**src/rtl/mod_n_updown_counter.sv**
```systemverilog
// mod_n_updown_counter: modulo-MOD loadable up/down counter with one-shot halt, tc pulse and load-range check.
// Optional MOD_CNT_WRAP_STAT_EN adds a saturating 16-bit wrap/halt event counter (wrap_cnt).
`default_nettype none

module mod_n_updown_counter #(
  parameter int MOD   = 38,
  parameter int WIDTH = 6
) (
  input  logic             clk,
  input  logic             rst,
  input  logic             en,
  input  logic             up_dn,
  input  logic             one_shot,
  input  logic             load,
  input  logic [WIDTH-1:0] data,
  output logic [WIDTH-1:0] dout,
  output logic             tc,
  output logic             done,
  output logic             load_err
`ifdef MOD_CNT_WRAP_STAT_EN
 ,output logic [15:0]      wrap_cnt
`endif
);

  localparam logic [WIDTH-1:0] MAX_VAL = WIDTH'(MOD - 1);
  localparam logic [WIDTH-1:0] ONE     = WIDTH'(1);

  if ((2 ** WIDTH) < MOD) begin : g_bad_width
    $error("mod_n_updown_counter: WIDTH too small for MOD");
  end
  if (MOD < 2) begin : g_bad_mod
    $error("mod_n_updown_counter: MOD must be at least 2");
  end

  typedef enum logic [0:0] {
    COUNT = 1'b0,
    HALT  = 1'b1
  } state_t;

  state_t           state, state_n;
  logic [WIDTH-1:0] dout_n;
  logic             tc_n;
  logic             load_err_n;
  logic [WIDTH-1:0] term;

  always_ff @(posedge clk or posedge rst) begin
    if (rst) begin
      state    <= COUNT;
      dout     <= '0;
      tc       <= 1'b0;
      load_err <= 1'b0;
    end else begin
      state    <= state_n;
      dout     <= dout_n;
      tc       <= tc_n;
      load_err <= load_err_n;
    end
  end

  // Terminal value depends only on the direction sampled this edge.
  assign term = up_dn ? MAX_VAL : '0;

  always_comb begin
    state_n    = state;
    dout_n     = dout;
    tc_n       = 1'b0;
    load_err_n = 1'b0;
    if (load) begin
      if (data > MAX_VAL) begin
        load_err_n = 1'b1;
      end else begin
        dout_n  = data;
        state_n = COUNT;
      end
    end else if (state == COUNT && en) begin
      if (dout == term) begin
        tc_n = 1'b1;
        if (one_shot) begin
          state_n = HALT;
        end else begin
          dout_n = up_dn ? '0 : MAX_VAL;
        end
      end else begin
        dout_n = up_dn ? (dout + ONE) : (dout - ONE);
      end
    end
  end

  assign done = (state == HALT);

`ifdef MOD_CNT_WRAP_STAT_EN
  always_ff @(posedge clk or posedge rst) begin
    if (rst) begin
      wrap_cnt <= '0;
    end else if (tc_n && (wrap_cnt != 16'hFFFF)) begin
      wrap_cnt <= wrap_cnt + 16'd1;
    end
  end
`endif

endmodule

`default_nettype wire

```
**config.mk**
```make
export PLATFORM = asap7
export DESIGN_NAME = mod_n_updown_counter
export DESIGN_NICKNAME = d
export VERILOG_FILES = /design/src/rtl/mod_n_updown_counter.sv
export SDC_FILE = /design/constraint.sdc
export NUM_CORES = 1
export LEC_CHECK = 0
export ABC_CLOCK_PERIOD_IN_PS = 235
export BUFFER_PORTS_ARGS = -buffer_cell BUFx2_ASAP7_75t_R
export CAP_MARGIN = 15
export CORE_MARGIN = 1.5
export CORE_UTILIZATION = 45
export CORNER = BC
export DETAILED_ROUTE_END_ITERATION = 12
export GPL_ROUTABILITY_DRIVEN = 0
export PLACE_DENSITY_LB_ADDON = 0.2
export SETUP_SLACK_MARGIN = 40.0
export SLEW_MARGIN = 10
export SYNTH_ARGS = -nofsm -noshare
export SYNTH_HDL_FRONTEND = slang
export SYNTH_SLANG_ARGS = --single-unit
export TNS_END_PERCENT = 100
```
**constraint.sdc**
```tcl
# times in ps, capacitances in fF
create_clock -name clk -period 235 [get_ports clk]
set_input_delay 47 -clock clk [delete_from_list [all_inputs] [get_ports clk]]
set_output_delay 47 -clock clk [all_outputs]
set_load 10 [all_outputs]
```
=== After elaboration in Yosys (flattened, before gate mapping) ===
Cells that the tools add are included.

* Logic and storage cells: 35
* Output and inout port bits: 9
* Flip-flop bits (word level): 9
* Bits of input ports: 12

* Reductions and logical operators: 6
* Add/subtract/negate cells: 2
* Equal/unequal tests: 3
* Bitwise logic cells: 1
* Order comparisons: 1
* Muxes and demuxes: 18

{| class="wikitable"
|+ Operators by type and width
! kind !! count
|-
| $mux 6 || 8
|-
| $mux 1 || 10
|-
| $add 6x1->6 const B || 1
|-
| $eq 6x6->1 || 1
|-
| $gt 6x6->1 const B || 1
|-
| $reduce_bool 2->1 || 3
|-
| $sub 6x1->6 const B || 1
|-
| $reduce_and 4->1 || 1
|-
| $ne 3x3->1 const B || 1
|-
| $reduce_and 3->1 || 1
|-
| $ne 2x2->1 const B || 1
|-
| $logic_and 1x1->1 || 1
|-
| $not 1->1 || 1
|}

=== Longest topological paths before layout ===
Gate-level depths: netlist (run 1).

* Depth in word-level cells: 5
* Mapped depth: 7

=== Least setup slack after synthesis (run 1) ===
Ideal clock, no wire load.

* Path kind: reg-to-reg
* Start: reg dout[5]
* End: reg dout[5]
* Setup slack: 25.1 ps
* Buffers on the path: 1
* Data arrival time: 195.2 ps
* Cell stages (with the launch flop): 8
* Required time: 220.3 ps
* Period minus slack after synthesis: 209.9 ps
* Cell sequence: DFFASRHQNx1 > INVx1 > AND3x1 > OA211x2 > BUFx6f > AND3x1 > AO221x1 > AO21x2

* Cells in the longest elaborated chain, start to end: 5
* Elaborated cells between the ends (all ways): 9
* Classes of those cells: add/sub (2); eq/ne (2); mux (4); reduce/logical (1)

{| class="wikitable"
|+ Ends and longest elaborated chain
! item !! line !! RTL
|-
| start, declared || 16 || <nowiki>output logic [WIDTH-1:0] dout,</nowiki>
|-
| start signal, assigned || 54 || <nowiki>dout <= dout_n;</nowiki>
|-
| $sub 6x1->6 / $add 6x1->6 (equally long branches) || 84 || <nowiki>dout_n = up_dn ? (dout + ONE) : (dout - ONE);</nowiki>
|-
| $mux 6 || 84 ||
|-
| $mux 6 || 76 || <nowiki>if (dout == term) begin</nowiki>
|-
| $mux 6 || 75 || <nowiki>end else if (state == COUNT && en) begin</nowiki>
|-
| $mux 6 || 68 || <nowiki>if (load) begin</nowiki>
|}

Parallel ways exist; a longest one is shown, timed or not. The select of a mux whose other input is x is not followed.
A chain may end at the register's enable or synchronous reset.

=== Worst setup path in the final report (run 1) ===
* Start: reg dout[2]
* End: reg dout[5]

The elaborated chain is that of the path after synthesis.

==> results of run 1 <==
through the flow:
step           area [um^2]  hold slack [ps]  std cells   util  setup WS, ps
2_1_floorplan         10.6             44.0         87      -          30.8
3_3_place_gp          12.9             47.2        139  0.590          31.7
3_5_place_dp          12.9             47.6        139  0.590          30.5
4_1_cts               13.5             28.8        146  0.618          43.2
5_1_grt               13.6             28.9        147  0.622          39.4
6_report              13.6             28.6        147  0.622          42.0
layer usage:
layer	share of wire	GRT usage
M2	0.35	0.0917
M7	0	0
M6	0	0
M4	0.079	0.0104
M5	0.084	0.0318
M3	0.47	0.0875
timing repair:
item / in CTS / in global routing
pin swaps: 0 / 1
endpoints found under the hold margin: 0 / 0
hold buffers: 0 / 0
setup endpoints to repair: 4 / 1
setup buffers: 3 / 1
resized for setup: 0 / 0
area by class of cell:
type | count | share of cell area
Multi-Input combinational cell | 51 | 0.426
Sequential cell | 9 | 0.252
Timing Repair Buffer | 24 | 0.138
Tap cell | 34 | 0.0731
Inverter | 16 | 0.0613
Tie cell | 9 | 0.0290
Clock buffer | 4 | 0.0215
where the power goes:
group | total, mW | internal (mW) | switching, mW
clock network | 0.0412 | 0.0225 | 0.0187
logic | 0.194 | 0.0866 | 0.108
registers | 0.0792 | 0.0629 | 0.0163
Yosys cell counts:
library cell	n
AND2x2_ASAP7_75t_R	1
AND2x4_ASAP7_75t_R	1
AND3x1_ASAP7_75t_R	4
AND4x1_ASAP7_75t_R	2
AND4x2_ASAP7_75t_R	3
AO21x1_ASAP7_75t_R	6
AO21x2_ASAP7_75t_R	1
AO221x1_ASAP7_75t_R	3
AO22x1_ASAP7_75t_R	1
AO22x2_ASAP7_75t_R	1
AO32x1_ASAP7_75t_R	3
AOI211x1_ASAP7_75t_R	1
AOI21x1_ASAP7_75t_R	2
BUFx3_ASAP7_75t_R	1
BUFx6f_ASAP7_75t_R	1
DFFASRHQNx1_ASAP7_75t_R	9
FAx1_ASAP7_75t_R	1
INVx1_ASAP7_75t_R	13
INVx2_ASAP7_75t_R	2
INVx4_ASAP7_75t_R	1
NAND2x1_ASAP7_75t_R	3
NOR2x1_ASAP7_75t_R	3
NOR2x2_ASAP7_75t_R	1
OA211x2_ASAP7_75t_R	2
OA21x2_ASAP7_75t_R	3
OA22x2_ASAP7_75t_R	1
OR2x4_ASAP7_75t_R	1
OR3x1_ASAP7_75t_R	4
TIEHIx1_ASAP7_75t_R	1
XNOR2x2_ASAP7_75t_R	2
XOR2x1_ASAP7_75t_R	1
kinds of logic (layout without fill, tap and decap cells):
kind of cell,after synthesis,after routing
AOI/OAI and AO/OA,24,24
DFF,9,9
adders and majority gates,1,1
buffers and inverters,18,44
other,1,9
and+or+nand+nor,23,23
xor gates and xnor gates,3,3
placed cells by master, fill, tap and decap left out, types with 2 or more instances in the layout:
cell type / n
BUFx2_ASAP7_75t_R: 24
INVx1_ASAP7_75t_R: 11
DFFASRHQNx1_ASAP7_75t_R: 9
TIEHIx1_ASAP7_75t_R: 9
AO21x1_ASAP7_75t_R: 5
AND3x1_ASAP7_75t_R: 4
OR3x1_ASAP7_75t_R: 4
NAND2x1_ASAP7_75t_R: 3
AO32x1_ASAP7_75t_R: 3
AO221x1_ASAP7_75t_R: 3
NOR2x1_ASAP7_75t_R: 3
OA21x2_ASAP7_75t_R: 3
AND4x2_ASAP7_75t_R: 3
BUFx3_ASAP7_75t_R: 3
INVx2_ASAP7_75t_R: 2
INVx3_ASAP7_75t_R: 2
AND4x1_ASAP7_75t_R: 2
AOI21x1_ASAP7_75t_R: 2
OA211x2_ASAP7_75t_R: 2
AO21x2_ASAP7_75t_R: 2
XNOR2x2_ASAP7_75t_R: 2
sequential cells by signal, summed over array words and instances, names as in the netlist:
register,flops
done,1
tc,1
dout,6
load_err,1
critical path, stage by stage, from the launching register on:
cell and delay (ps):
DFFASRHQNx1_ASAP7_75t_R 52, BUFx6f_ASAP7_75t_R 20, INVx3_ASAP7_75t_R 7, AND3x1_ASAP7_75t_R 20, OA211x2_ASAP7_75t_R 30, AND3x1_ASAP7_75t_R 20, AO221x1_ASAP7_75t_R 15, AO21x2_ASAP7_75t_R 16
path summary, 6_finish.rpt:
| check | end | startpoint | slack, ps |
|---|---|---|---|
| setup / recovery | dout[5]$_DFFE_PP0P_ | dout[2]$_DFFE_PP0P_ | 42 |
| hold / removal | dout[1]$_DFFE_PP0P_ | rst | 29 |
| setup reg to reg | dout[5]$_DFFE_PP0P_ | dout[2]$_DFFE_PP0P_ | 42 |
| hold reg to reg | tc$_DFF_PP0_ | done$_DFFE_PP0P_ | 48 |
| max in group asynchronous | load_err$_DFF_PP0_ | rst | 196 |
| min in group clk | tc$_DFF_PP0_ | en | 32 |
==> out/qor.txt, run 1 <==
Total of buffers placed on input and output ports -> 20
Final setup violating endpoints -> 0
Endpoint kind of the worst setup timing path -> register
Flip-flop and latch count after synthesis -> 9
Skew final -> 1.47 ps
Total length of routed M4 wires -> 17 um
Clk slew on worst S/H paths -> 12 ps
Sequential cell area -> 3.41 um^2
Ys Warns -> 1
Wire length the detailed router placed on M2 -> 76 um
Routed via count -> 863
Max Root-Sink Buffers -> 2
Top cells by area, synth -> DFFASRHQNx1_ASAP7_75t_R, INVx1_ASAP7_75t_R, AO21x1_ASAP7_75t_R
Routed Wire Length -> 215 um
Share of Yosys cell area claimed by the top area cell type -> 0.334
Worst setup path class -> register to register
Area fraction in compound gates after synthesis -> 0.272
# rows -> 17
Vias in the first global route -> 819
Overall Power -> 0.315 mW
Hold Path Class -> primary input to async pin
Mapped cell area -> 10.2 um^2
Run status -> completed
Later-pin clock latency in the skew report -> 28 ps
Placeable core region -> 21.8 um^2
Number of I/O pins -> 21
Area occupied by multi-input gates -> 5.77 um^2
Antenna diode count -> 0
Peak clock frequency supported by timing -> 5180 MHz
Number of standard cells after synthesis -> 79
Tightest Pin Transition -> 52.6 ps
DRC errors left -> 0
Chip Width -> 7.77 um
Proportion of layout cells with a drive suffix above 1 -> 0.451
Count of pins over their slew limit -> 0
Iteration count of the initial detailed-routing pass -> 2
Count of nets left with antenna violations after detail routing -> 0
Relative slew margins -> 0.836
R2R cell count -> 7
Cell type contributing the most total cell area after synthesis -> DFFASRHQNx1_ASAP7_75t_R
Power per cell area -> 23200 mW/mm^2
Remaining global-route overflow -> 0
Setup repair after global routing missed its margin -> yes
CTS tree -> done
Area growth, synth to finish -> 32.7%
Sequential area share after synthesis -> 0.334
M3 wire length -> 102 um
Number of nets in the final layout -> 127
Xor-xnor portion of the synthesized cell area -> 0.0485
Synthesized-area fraction occupied by adder cells -> 0.0200
Chip height -> 7.77 um
Distinct cells, synth -> 31
Crit path launch type -> register
CP max FO -> 7
Dominant combinational cell family by area after synthesis -> compound AO/OA/AOI/OAI gates
Static leakage -> 6.75 nW
Count of H-tree levels built during CTS -> 1
CTS buffer count -> 3
Post-DP HPWL -> 184 um
Number of endpoints with negative hold slack in the final report -> 0
CTS root buf -> BUFx2_ASAP7_75t_R
Portion of the clock cycle consumed by the worst path in the final layout -> 0.821
Basic-gate share of the synthesized area counting and, or, nand and nor cells -> 0.223
Sum of negative setup slack -> 0 ps
Total global-route track usage -> 0.0452
Max-capacitance violation count -> 0
Initial DRC count -> 27
Routed via count divided by cell count -> 5.87
Number of fill cells -> 113
Worst-case vdd ir drop -> 7.35 mV
Data arrival time at the worst-slack endpoint -> 209 ps
Pin count of the biggest net entering global routing -> 10
First-pass GRT wire length -> 350 um
Clock sink total -> 9
Starting Density -> 0.469
Post-detailed-route wirelength per cell -> 1.46 um
Mean Syn Cell Area -> 0.129 um^2
Post-route minimum period -> 193 ps
Endpoint required time on the critical path -> 251 ps
Floorplan die area -> 60.3 um^2
Note: power is estimated with default switching activity, not from simulation.
==> run 2: changes to the inputs <==
- ABC_CLOCK_PERIOD_IN_PS: 235 -> 185
- clock period: 235 -> 185 ps (I/O delays scaled with it)
==> out/qor.txt, run 2 (synthesis results as in run 1) <==
Run status -> complete, but fails checks
Violations in the final reports -> setup timing
Routed via count divided by cell count -> 5.96 (+1.4%)
Endpoint kind of the worst setup timing path -> register
Remaining global-route overflow -> 0 (unchanged)
Static leakage -> 8.25 nW (+22%)
First-pass GRT wire length -> 402 um (+15%)
Floorplan die area -> 60.3 um^2 (unchanged)
Worst setup path class -> register to register
Total global-route track usage -> 0.0527 (+0.00748)
Antenna diode count -> 0 (unchanged)
Count of pins over their slew limit -> 0 (unchanged)
Proportion of layout cells with a drive suffix above 1 -> 0.504 (+0.0527)
Leading cell type in the layout, fill and taps excluded -> BUFx2_ASAP7_75t_R
Critical path's slowest cell -> DFFASRHQNx1_ASAP7_75t_R
Relative slew margins -> 0.820 (-0.0153)
CTS buffer count -> 3 (unchanged)
Count of nets left with antenna violations after detail routing -> 0 (unchanged)
CP Cell Sequence -> BUFx3, INVx3, AND3x1, OA211x2, AND3x1, AO221x1, AO21x2
CTS tree -> done
Tightest Pin Transition -> 57.5 ps (+4.89 ps)
Final setup margin -> -7.96 ps (-50.0 ps)
Max Root-Sink Buffers -> 2 (unchanged)
Starting Density -> 0.469 (unchanged)
Highest-count cells in the layout ignoring fill and taps -> BUFx2_ASAP7_75t_R, BUFx3_ASAP7_75t_R, INVx1_ASAP7_75t_R, DFFASRHQNx1_ASAP7_75t_R, TIEHIx1_ASAP7_75t_R
Number of endpoints with negative hold slack in the final report -> 0 (unchanged)
Total length of routed M4 wires -> 37 um (+120%)
Flip-flop count of the largest register after layout -> 6 (unchanged)
Source of the worst register-to-register timing path -> dout[2]$_DFFE_PP0P_
Clock sink total -> 9 (unchanged)
Vias in the first global route -> 882 (+7.7%)
Initial DRC count -> 27 (unchanged)
Total of buffers placed on input and output ports -> 20 (unchanged)
Data arrival time at the worst-slack endpoint -> 211 ps (+2 ps)
First element of the critical path -> dout[2]$_DFFE_PP0P_
Instance area at placement -> 13.7 um^2 (+6.3%)
Post-Route Utilization -> 0.692 (+0.0702)
Area growth, synth to finish -> 47.6%
Summed area of non-filler cells in the final layout -> 15.1 um^2 (+11%)
Worst slack, placed -> -4.82 ps (-35.3 ps)
Most flops, register -> dout
Power per cell area -> 30100 mW/mm^2 (+30%)
Crit path launch type -> register
Critical path endpoint -> dout[5]$_DFFE_PP0P_
DRC errors left -> 0 (unchanged)
Critical Path Max Stage Delay -> 51 ps (about the same)
Number of nets in the final layout -> 137 (+7.9%)
CP max FO -> 7 (unchanged)
R2R cell count -> 7 (unchanged)
M3 wire length -> 117 um (+15%)
Routed Wire Length -> 245 um (+14%)
Skew final -> 1.79 ps (+0.327 ps)
Iteration count of the initial detailed-routing pass -> 3 (+1)
Post-DP HPWL -> 196 um (+6.3%)
CTS root buf -> BUFx2_ASAP7_75t_R
Peak clock frequency supported by timing -> 5180 MHz (about the same)
Count of H-tree levels built during CTS -> 1 (unchanged)
R2R Setup Slk -> -8 ps (-50 ps)
Reg2Reg Capture Point -> dout[5]$_DFFE_PP0P_
Chip height -> 7.77 um (unchanged)
Cell occurring most often along the worst timing path -> AND3x1_ASAP7_75t_R
Endpoint required time on the critical path -> 203 ps (-48 ps)
Pin count of the biggest net entering global routing -> 10 (unchanged)
Placeable core region -> 21.8 um^2 (unchanged)
Final setup violating endpoints -> 5 (+5)
Later-pin clock latency in the skew report -> 29 ps (about the same)
Routed via count -> 935 (+8.3%)
Number of I/O pins -> 21 (unchanged)
Chip Width -> 7.77 um (unchanged)
Clk slew on worst S/H paths -> 15 ps (+3 ps)
Post-route minimum period -> 193 ps (+0.0125 ps)
Worst-case vdd ir drop -> 12.0 mV (+63%)
# rows -> 17 (unchanged)
Max-capacitance violation count -> 0 (unchanged)
Hold Path Class -> primary input to async pin
Setup repair after global routing missed its margin -> yes
Wire length the detailed router placed on M2 -> 79 um (+3.9%)
Post-detailed-route wirelength per cell -> 1.56 um (+6.7%)
Portion of the clock cycle consumed by the worst path in the final layout -> 1.04 (+0.222)
run 2: cell count changes in the layout (fill, tap and decap cells not counted):
cell                 previous run  this run
BUFx12f_ASAP7_75t_R             0         1
INVx3_ASAP7_75t_R               2         1
BUFx3_ASAP7_75t_R               3        12
INVx5_ASAP7_75t_R               0         1
INVx1_ASAP7_75t_R              11        10
BUFx6f_ASAP7_75t_R              1         7
BUFx2_ASAP7_75t_R              24        18
INVx2_ASAP7_75t_R               2         3
run 2: repair_timing:
item                                    4_1_cts  5_1_grt
pin swaps                                     6        4
endpoints found under the setup margin       15       15
setup buffers                                 3        3
gates resized for setup                      20        2
hold buffers                                  0        0
run 2: routing by layer:
layer  vias to the layer above  part of all wire  track usage
M2                         495              0.32        0.108
M3                          77              0.48        0.101
M5                           0             0.045       0.0261
M7                           -                 0            0
M4                          10              0.15       0.0229
M6                           0                 0            0
M1                         353                 -            -
run 2: how the worst min path moves through the flow:
stage	from	to	slack, ps
after global routing	rst	dout[5]$_DFFE_PP0P_	20
after global placement	done$_DFFE_PP0P_	tc$_DFF_PP0_	46
after floorplan	rst	done$_DFFE_PP0P_	34
after CTS	rst	dout[5]$_DFFE_PP0P_	19
final	rst	dout[5]$_DFFE_PP0P_	18
after detailed placement	done$_DFFE_PP0P_	tc$_DFF_PP0_	46
run 2: report_power, final:
group / internal (mW) / switching [mW] / total, mW
sequential: 0.0798 / 0.0167 / 0.0965
clock: 0.0286 / 0.0278 / 0.0564
combinational: 0.150 / 0.152 / 0.302
total: 0.259 / 0.196 / 0.455
run 2: worst max-delay path, delay by kind of cell, from the launching register on:
family / cells / cell delay, ps
AO/OA/AOI/OAI: 3 / 60
flip-flops: 1 / 51
AND/OR/NAND/NOR: 2 / 41
buffers and inverters: 2 / 27
run 2: metrics by stage:
| step | cells | power (mW) | hold WS [ps] | TNS (ps) |
|---|---|---|---|---|
| after floorplan | 87 | 0.293 | 34.1 | -98.8 |
| after global placement | 147 | 0.352 | 45.7 | -3.72 |
| after detailed placement | 147 | 0.354 | 45.6 | -17.0 |
| after CTS | 154 | 0.441 | 18.5 | -10.6 |
| after global routing | 157 | 0.467 | 19.5 | -40.6 |
| final | 157 | 0.455 | 18.2 | -22.9 |
run 2: area by class of cell:
type | count | area, um^2
fill | 130 | 6.72
clock buffer | 4 | 0.292
tap | 34 | 0.991
inverter | 16 | 0.875
sequential | 9 | 3.41
multi-input combinational | 51 | 5.77
tie | 9 | 0.394
timing repair buffer | 34 | 3.35
==> run 3: changes to the inputs <==
--- a/constraint.sdc
+++ b/constraint.sdc
@@ -4,2 +4,2 @@
 set_output_delay 37 -clock clk [all_outputs]
-set_load 10 [all_outputs]
+set_load 2 [all_outputs]
==> out/qor.txt, run 3 (synthesis results as in run 1) <==
Run status -> complete, but fails checks
Violations in the final reports -> setup timing
Remaining global-route overflow -> 0 (unchanged)
Number of I/O pins -> 21 (unchanged)
Number of endpoints with negative hold slack in the final report -> 0 (unchanged)
DRC errors left -> 0 (unchanged)
Routed via count -> 889 (-4.9%)
Portion of the clock cycle consumed by the worst path in the final layout -> 1.02 (-0.0252)
Sum of negative setup slack -> -8.93 ps (+14.0 ps)
Endpoint required time on the critical path -> 201 ps (about the same)
CTS buffer count -> 3 (unchanged)
Final setup margin -> -3.29 ps (+4.67 ps)
Relative slew margins -> 0.813 (-0.00679)
# rows -> 17 (unchanged)
Final setup violating endpoints -> 4 (-1)
Endpoint kind of the worst setup timing path -> register
Iteration count of the initial detailed-routing pass -> 2 (-1)
Power per cell area -> 26700 mW/mm^2 (-11%)
Routed Wire Length -> 243 um (-0.82%)
R2R cell count -> 6 (-1)
Worst setup path class -> register to register
Peak clock frequency supported by timing -> 5310 MHz (+2.5%)
Hold-fix buffers at CTS -> 0 (unchanged)
Max-capacitance violation count -> 0 (unchanged)
Clock sink total -> 9 (unchanged)
Later-pin clock latency in the skew report -> 29 ps (about the same)
Highest-count cells in the layout ignoring fill and taps -> BUFx2_ASAP7_75t_R, INVx1_ASAP7_75t_R, BUFx3_ASAP7_75t_R, DFFASRHQNx1_ASAP7_75t_R, TIEHIx1_ASAP7_75t_R
Chip height -> 7.77 um (unchanged)
Post-detailed-route wirelength per cell -> 1.59 um (+1.8%)
Post-route minimum period -> 188 ps (-4.67 ps)
Worst-case vdd ir drop -> 8.27 mV (-31%)
Worst slack, placed -> -2.97 ps (+1.85 ps)
Setup repair after global routing missed its margin -> yes
Source of the worst register-to-register timing path -> dout[2]$_DFFE_PP0P_
Floorplan die area -> 60.3 um^2 (unchanged)
M3 wire length -> 123 um (+5.1%)
CP max FO -> 7 (unchanged)
Static leakage -> 7.55 nW (-8.5%)
Wire length the detailed router placed on M2 -> 81 um (+2.5%)
CTS root buf -> BUFx2_ASAP7_75t_R
Proportion of layout cells with a drive suffix above 1 -> 0.471 (-0.0335)
First-pass GRT wire length -> 387 um (-3.7%)
Total length of routed M4 wires -> 20 um (-46%)
Max Root-Sink Buffers -> 2 (unchanged)
Routed via count divided by cell count -> 5.81 (-2.4%)
Post-DP HPWL -> 197 um (+0.61%)
CTS tree -> done
Count of H-tree levels built during CTS -> 1 (unchanged)
Chip Width -> 7.77 um (unchanged)
Pin count of the biggest net entering global routing -> 10 (unchanged)
Clk slew on worst S/H paths -> 13 ps (about the same)
Starting Density -> 0.469 (unchanged)
Most flops, register -> dout
Leading cell type in the layout, fill and taps excluded -> BUFx2_ASAP7_75t_R
Total global-route track usage -> 0.0501 (-0.00252)
Total of buffers placed on input and output ports -> 20 (unchanged)
Count of nets left with antenna violations after detail routing -> 0 (unchanged)
Post-Route Utilization -> 0.659 (-0.0328)
Tightest Pin Transition -> 59.7 ps (+2.17 ps)
Hold Path Class -> primary input to async pin
Vias in the first global route -> 873 (-1.0%)
Reg2Reg Capture Point -> dout[4]$_DFFE_PP0P_
Count of pins over their slew limit -> 0 (unchanged)
Antenna diode count -> 0 (unchanged)
Number of fill cells -> 125 (-3.8%)
Number of nets in the final layout -> 133 (-2.9%)
Flip-flop count of the largest register after layout -> 6 (unchanged)
Placeable core region -> 21.8 um^2 (unchanged)
Initial DRC count -> 10 (-63%)
Area growth, synth to finish -> 40.7%
R2R Setup Slk -> -3 ps (+5 ps)
Data arrival time at the worst-slack endpoint -> 205 ps (-6 ps)
Skew final -> 1.73 ps (-0.0602 ps)
Crit path launch type -> register
-- run 3: changes by cell type in the layout (fill, tap and decap cells not counted) --
cell                 before  now
INVx1_ASAP7_75t_R        10   12
INVx3_ASAP7_75t_R         1    0
INVx5_ASAP7_75t_R         1    0
BUFx12f_ASAP7_75t_R       1    0
BUFx2_ASAP7_75t_R        18   17
BUFx6f_ASAP7_75t_R        7    5
-- run 3: routing by layer --
metal  global-route usage  part of all wire  up-vias
M1                      -                 -      345
M2                  0.103              0.33      473
M3                  0.103              0.51       53
M4                 0.0111             0.082       18
M5                 0.0268             0.066        0
M6                      0                 0        0
M7                      0                 0        -
-- run 3: critical path, stage by stage, from the launching register on --
cell and delay, ps:
DFFASRHQNx1_ASAP7_75t_R 53, XOR2x1_ASAP7_75t_R 24, AND2x4_ASAP7_75t_R 16, OA211x2_ASAP7_75t_R 31, NOR2x2_ASAP7_75t_R 13, AO32x1_ASAP7_75t_R 19
AO22x2_ASAP7_75t_R 17
-- run 3: area by class of cell --
cell class	instances	area, um^2	share of cell area
clock buffers	4	0.292	0.0203
inverters	16	0.787	0.0548
multi-input cells	51	5.77	0.402
flip-flops and latches	9	3.41	0.237
well taps	34	0.991	0.0690
tie cells	9	0.394	0.0274
repair buffers	30	2.73	0.190
-- run 3: power by group --
part           internal [mW]  switching (mW)  leakage [nW]
registers             0.0798          0.0198          1.02
logic                  0.132          0.0970          6.36
clock network         0.0286          0.0272         0.174
total                  0.240           0.144          7.55
-- run 3: metrics by stage --
stage	area (um^2)	hold WS [ps]	cells	total power [mW]
global placement	13.7	47.1	148	0.308
global route	14.4	18.1	153	0.397
detailed placement	13.7	46.6	148	0.309
floorplan	10.6	34.1	87	0.245
finish	14.4	19.0	153	0.384
CTS	14.3	19.4	153	0.381
-- run 3: worst max path at each step --
| stage | from | depth (start not counted) | to |
|---|---|---|---|
| after detailed placement | up_dn | 7 | dout[5]$_DFFE_PP0P_ |
| final | dout[2]$_DFFE_PP0P_ | 6 | dout[4]$_DFFE_PP0P_ |
| after global placement | up_dn | 7 | dout[4]$_DFFE_PP0P_ |
| after CTS | dout[2]$_DFFE_PP0P_ | 6 | dout[4]$_DFFE_PP0P_ |
| after global routing | dout[2]$_DFFE_PP0P_ | 6 | dout[4]$_DFFE_PP0P_ |
| after floorplan | dout[0]$_DFFE_PP0P_ | 7 | dout[4]$_DFFE_PP0P_ |
-- run 3: repair_timing --
action | CTS | global route
setup buffers | 1 | 0
pin swaps | 4 | 9
gates resized for setup | 7 | 3
setup endpoints to repair | 13 | 15
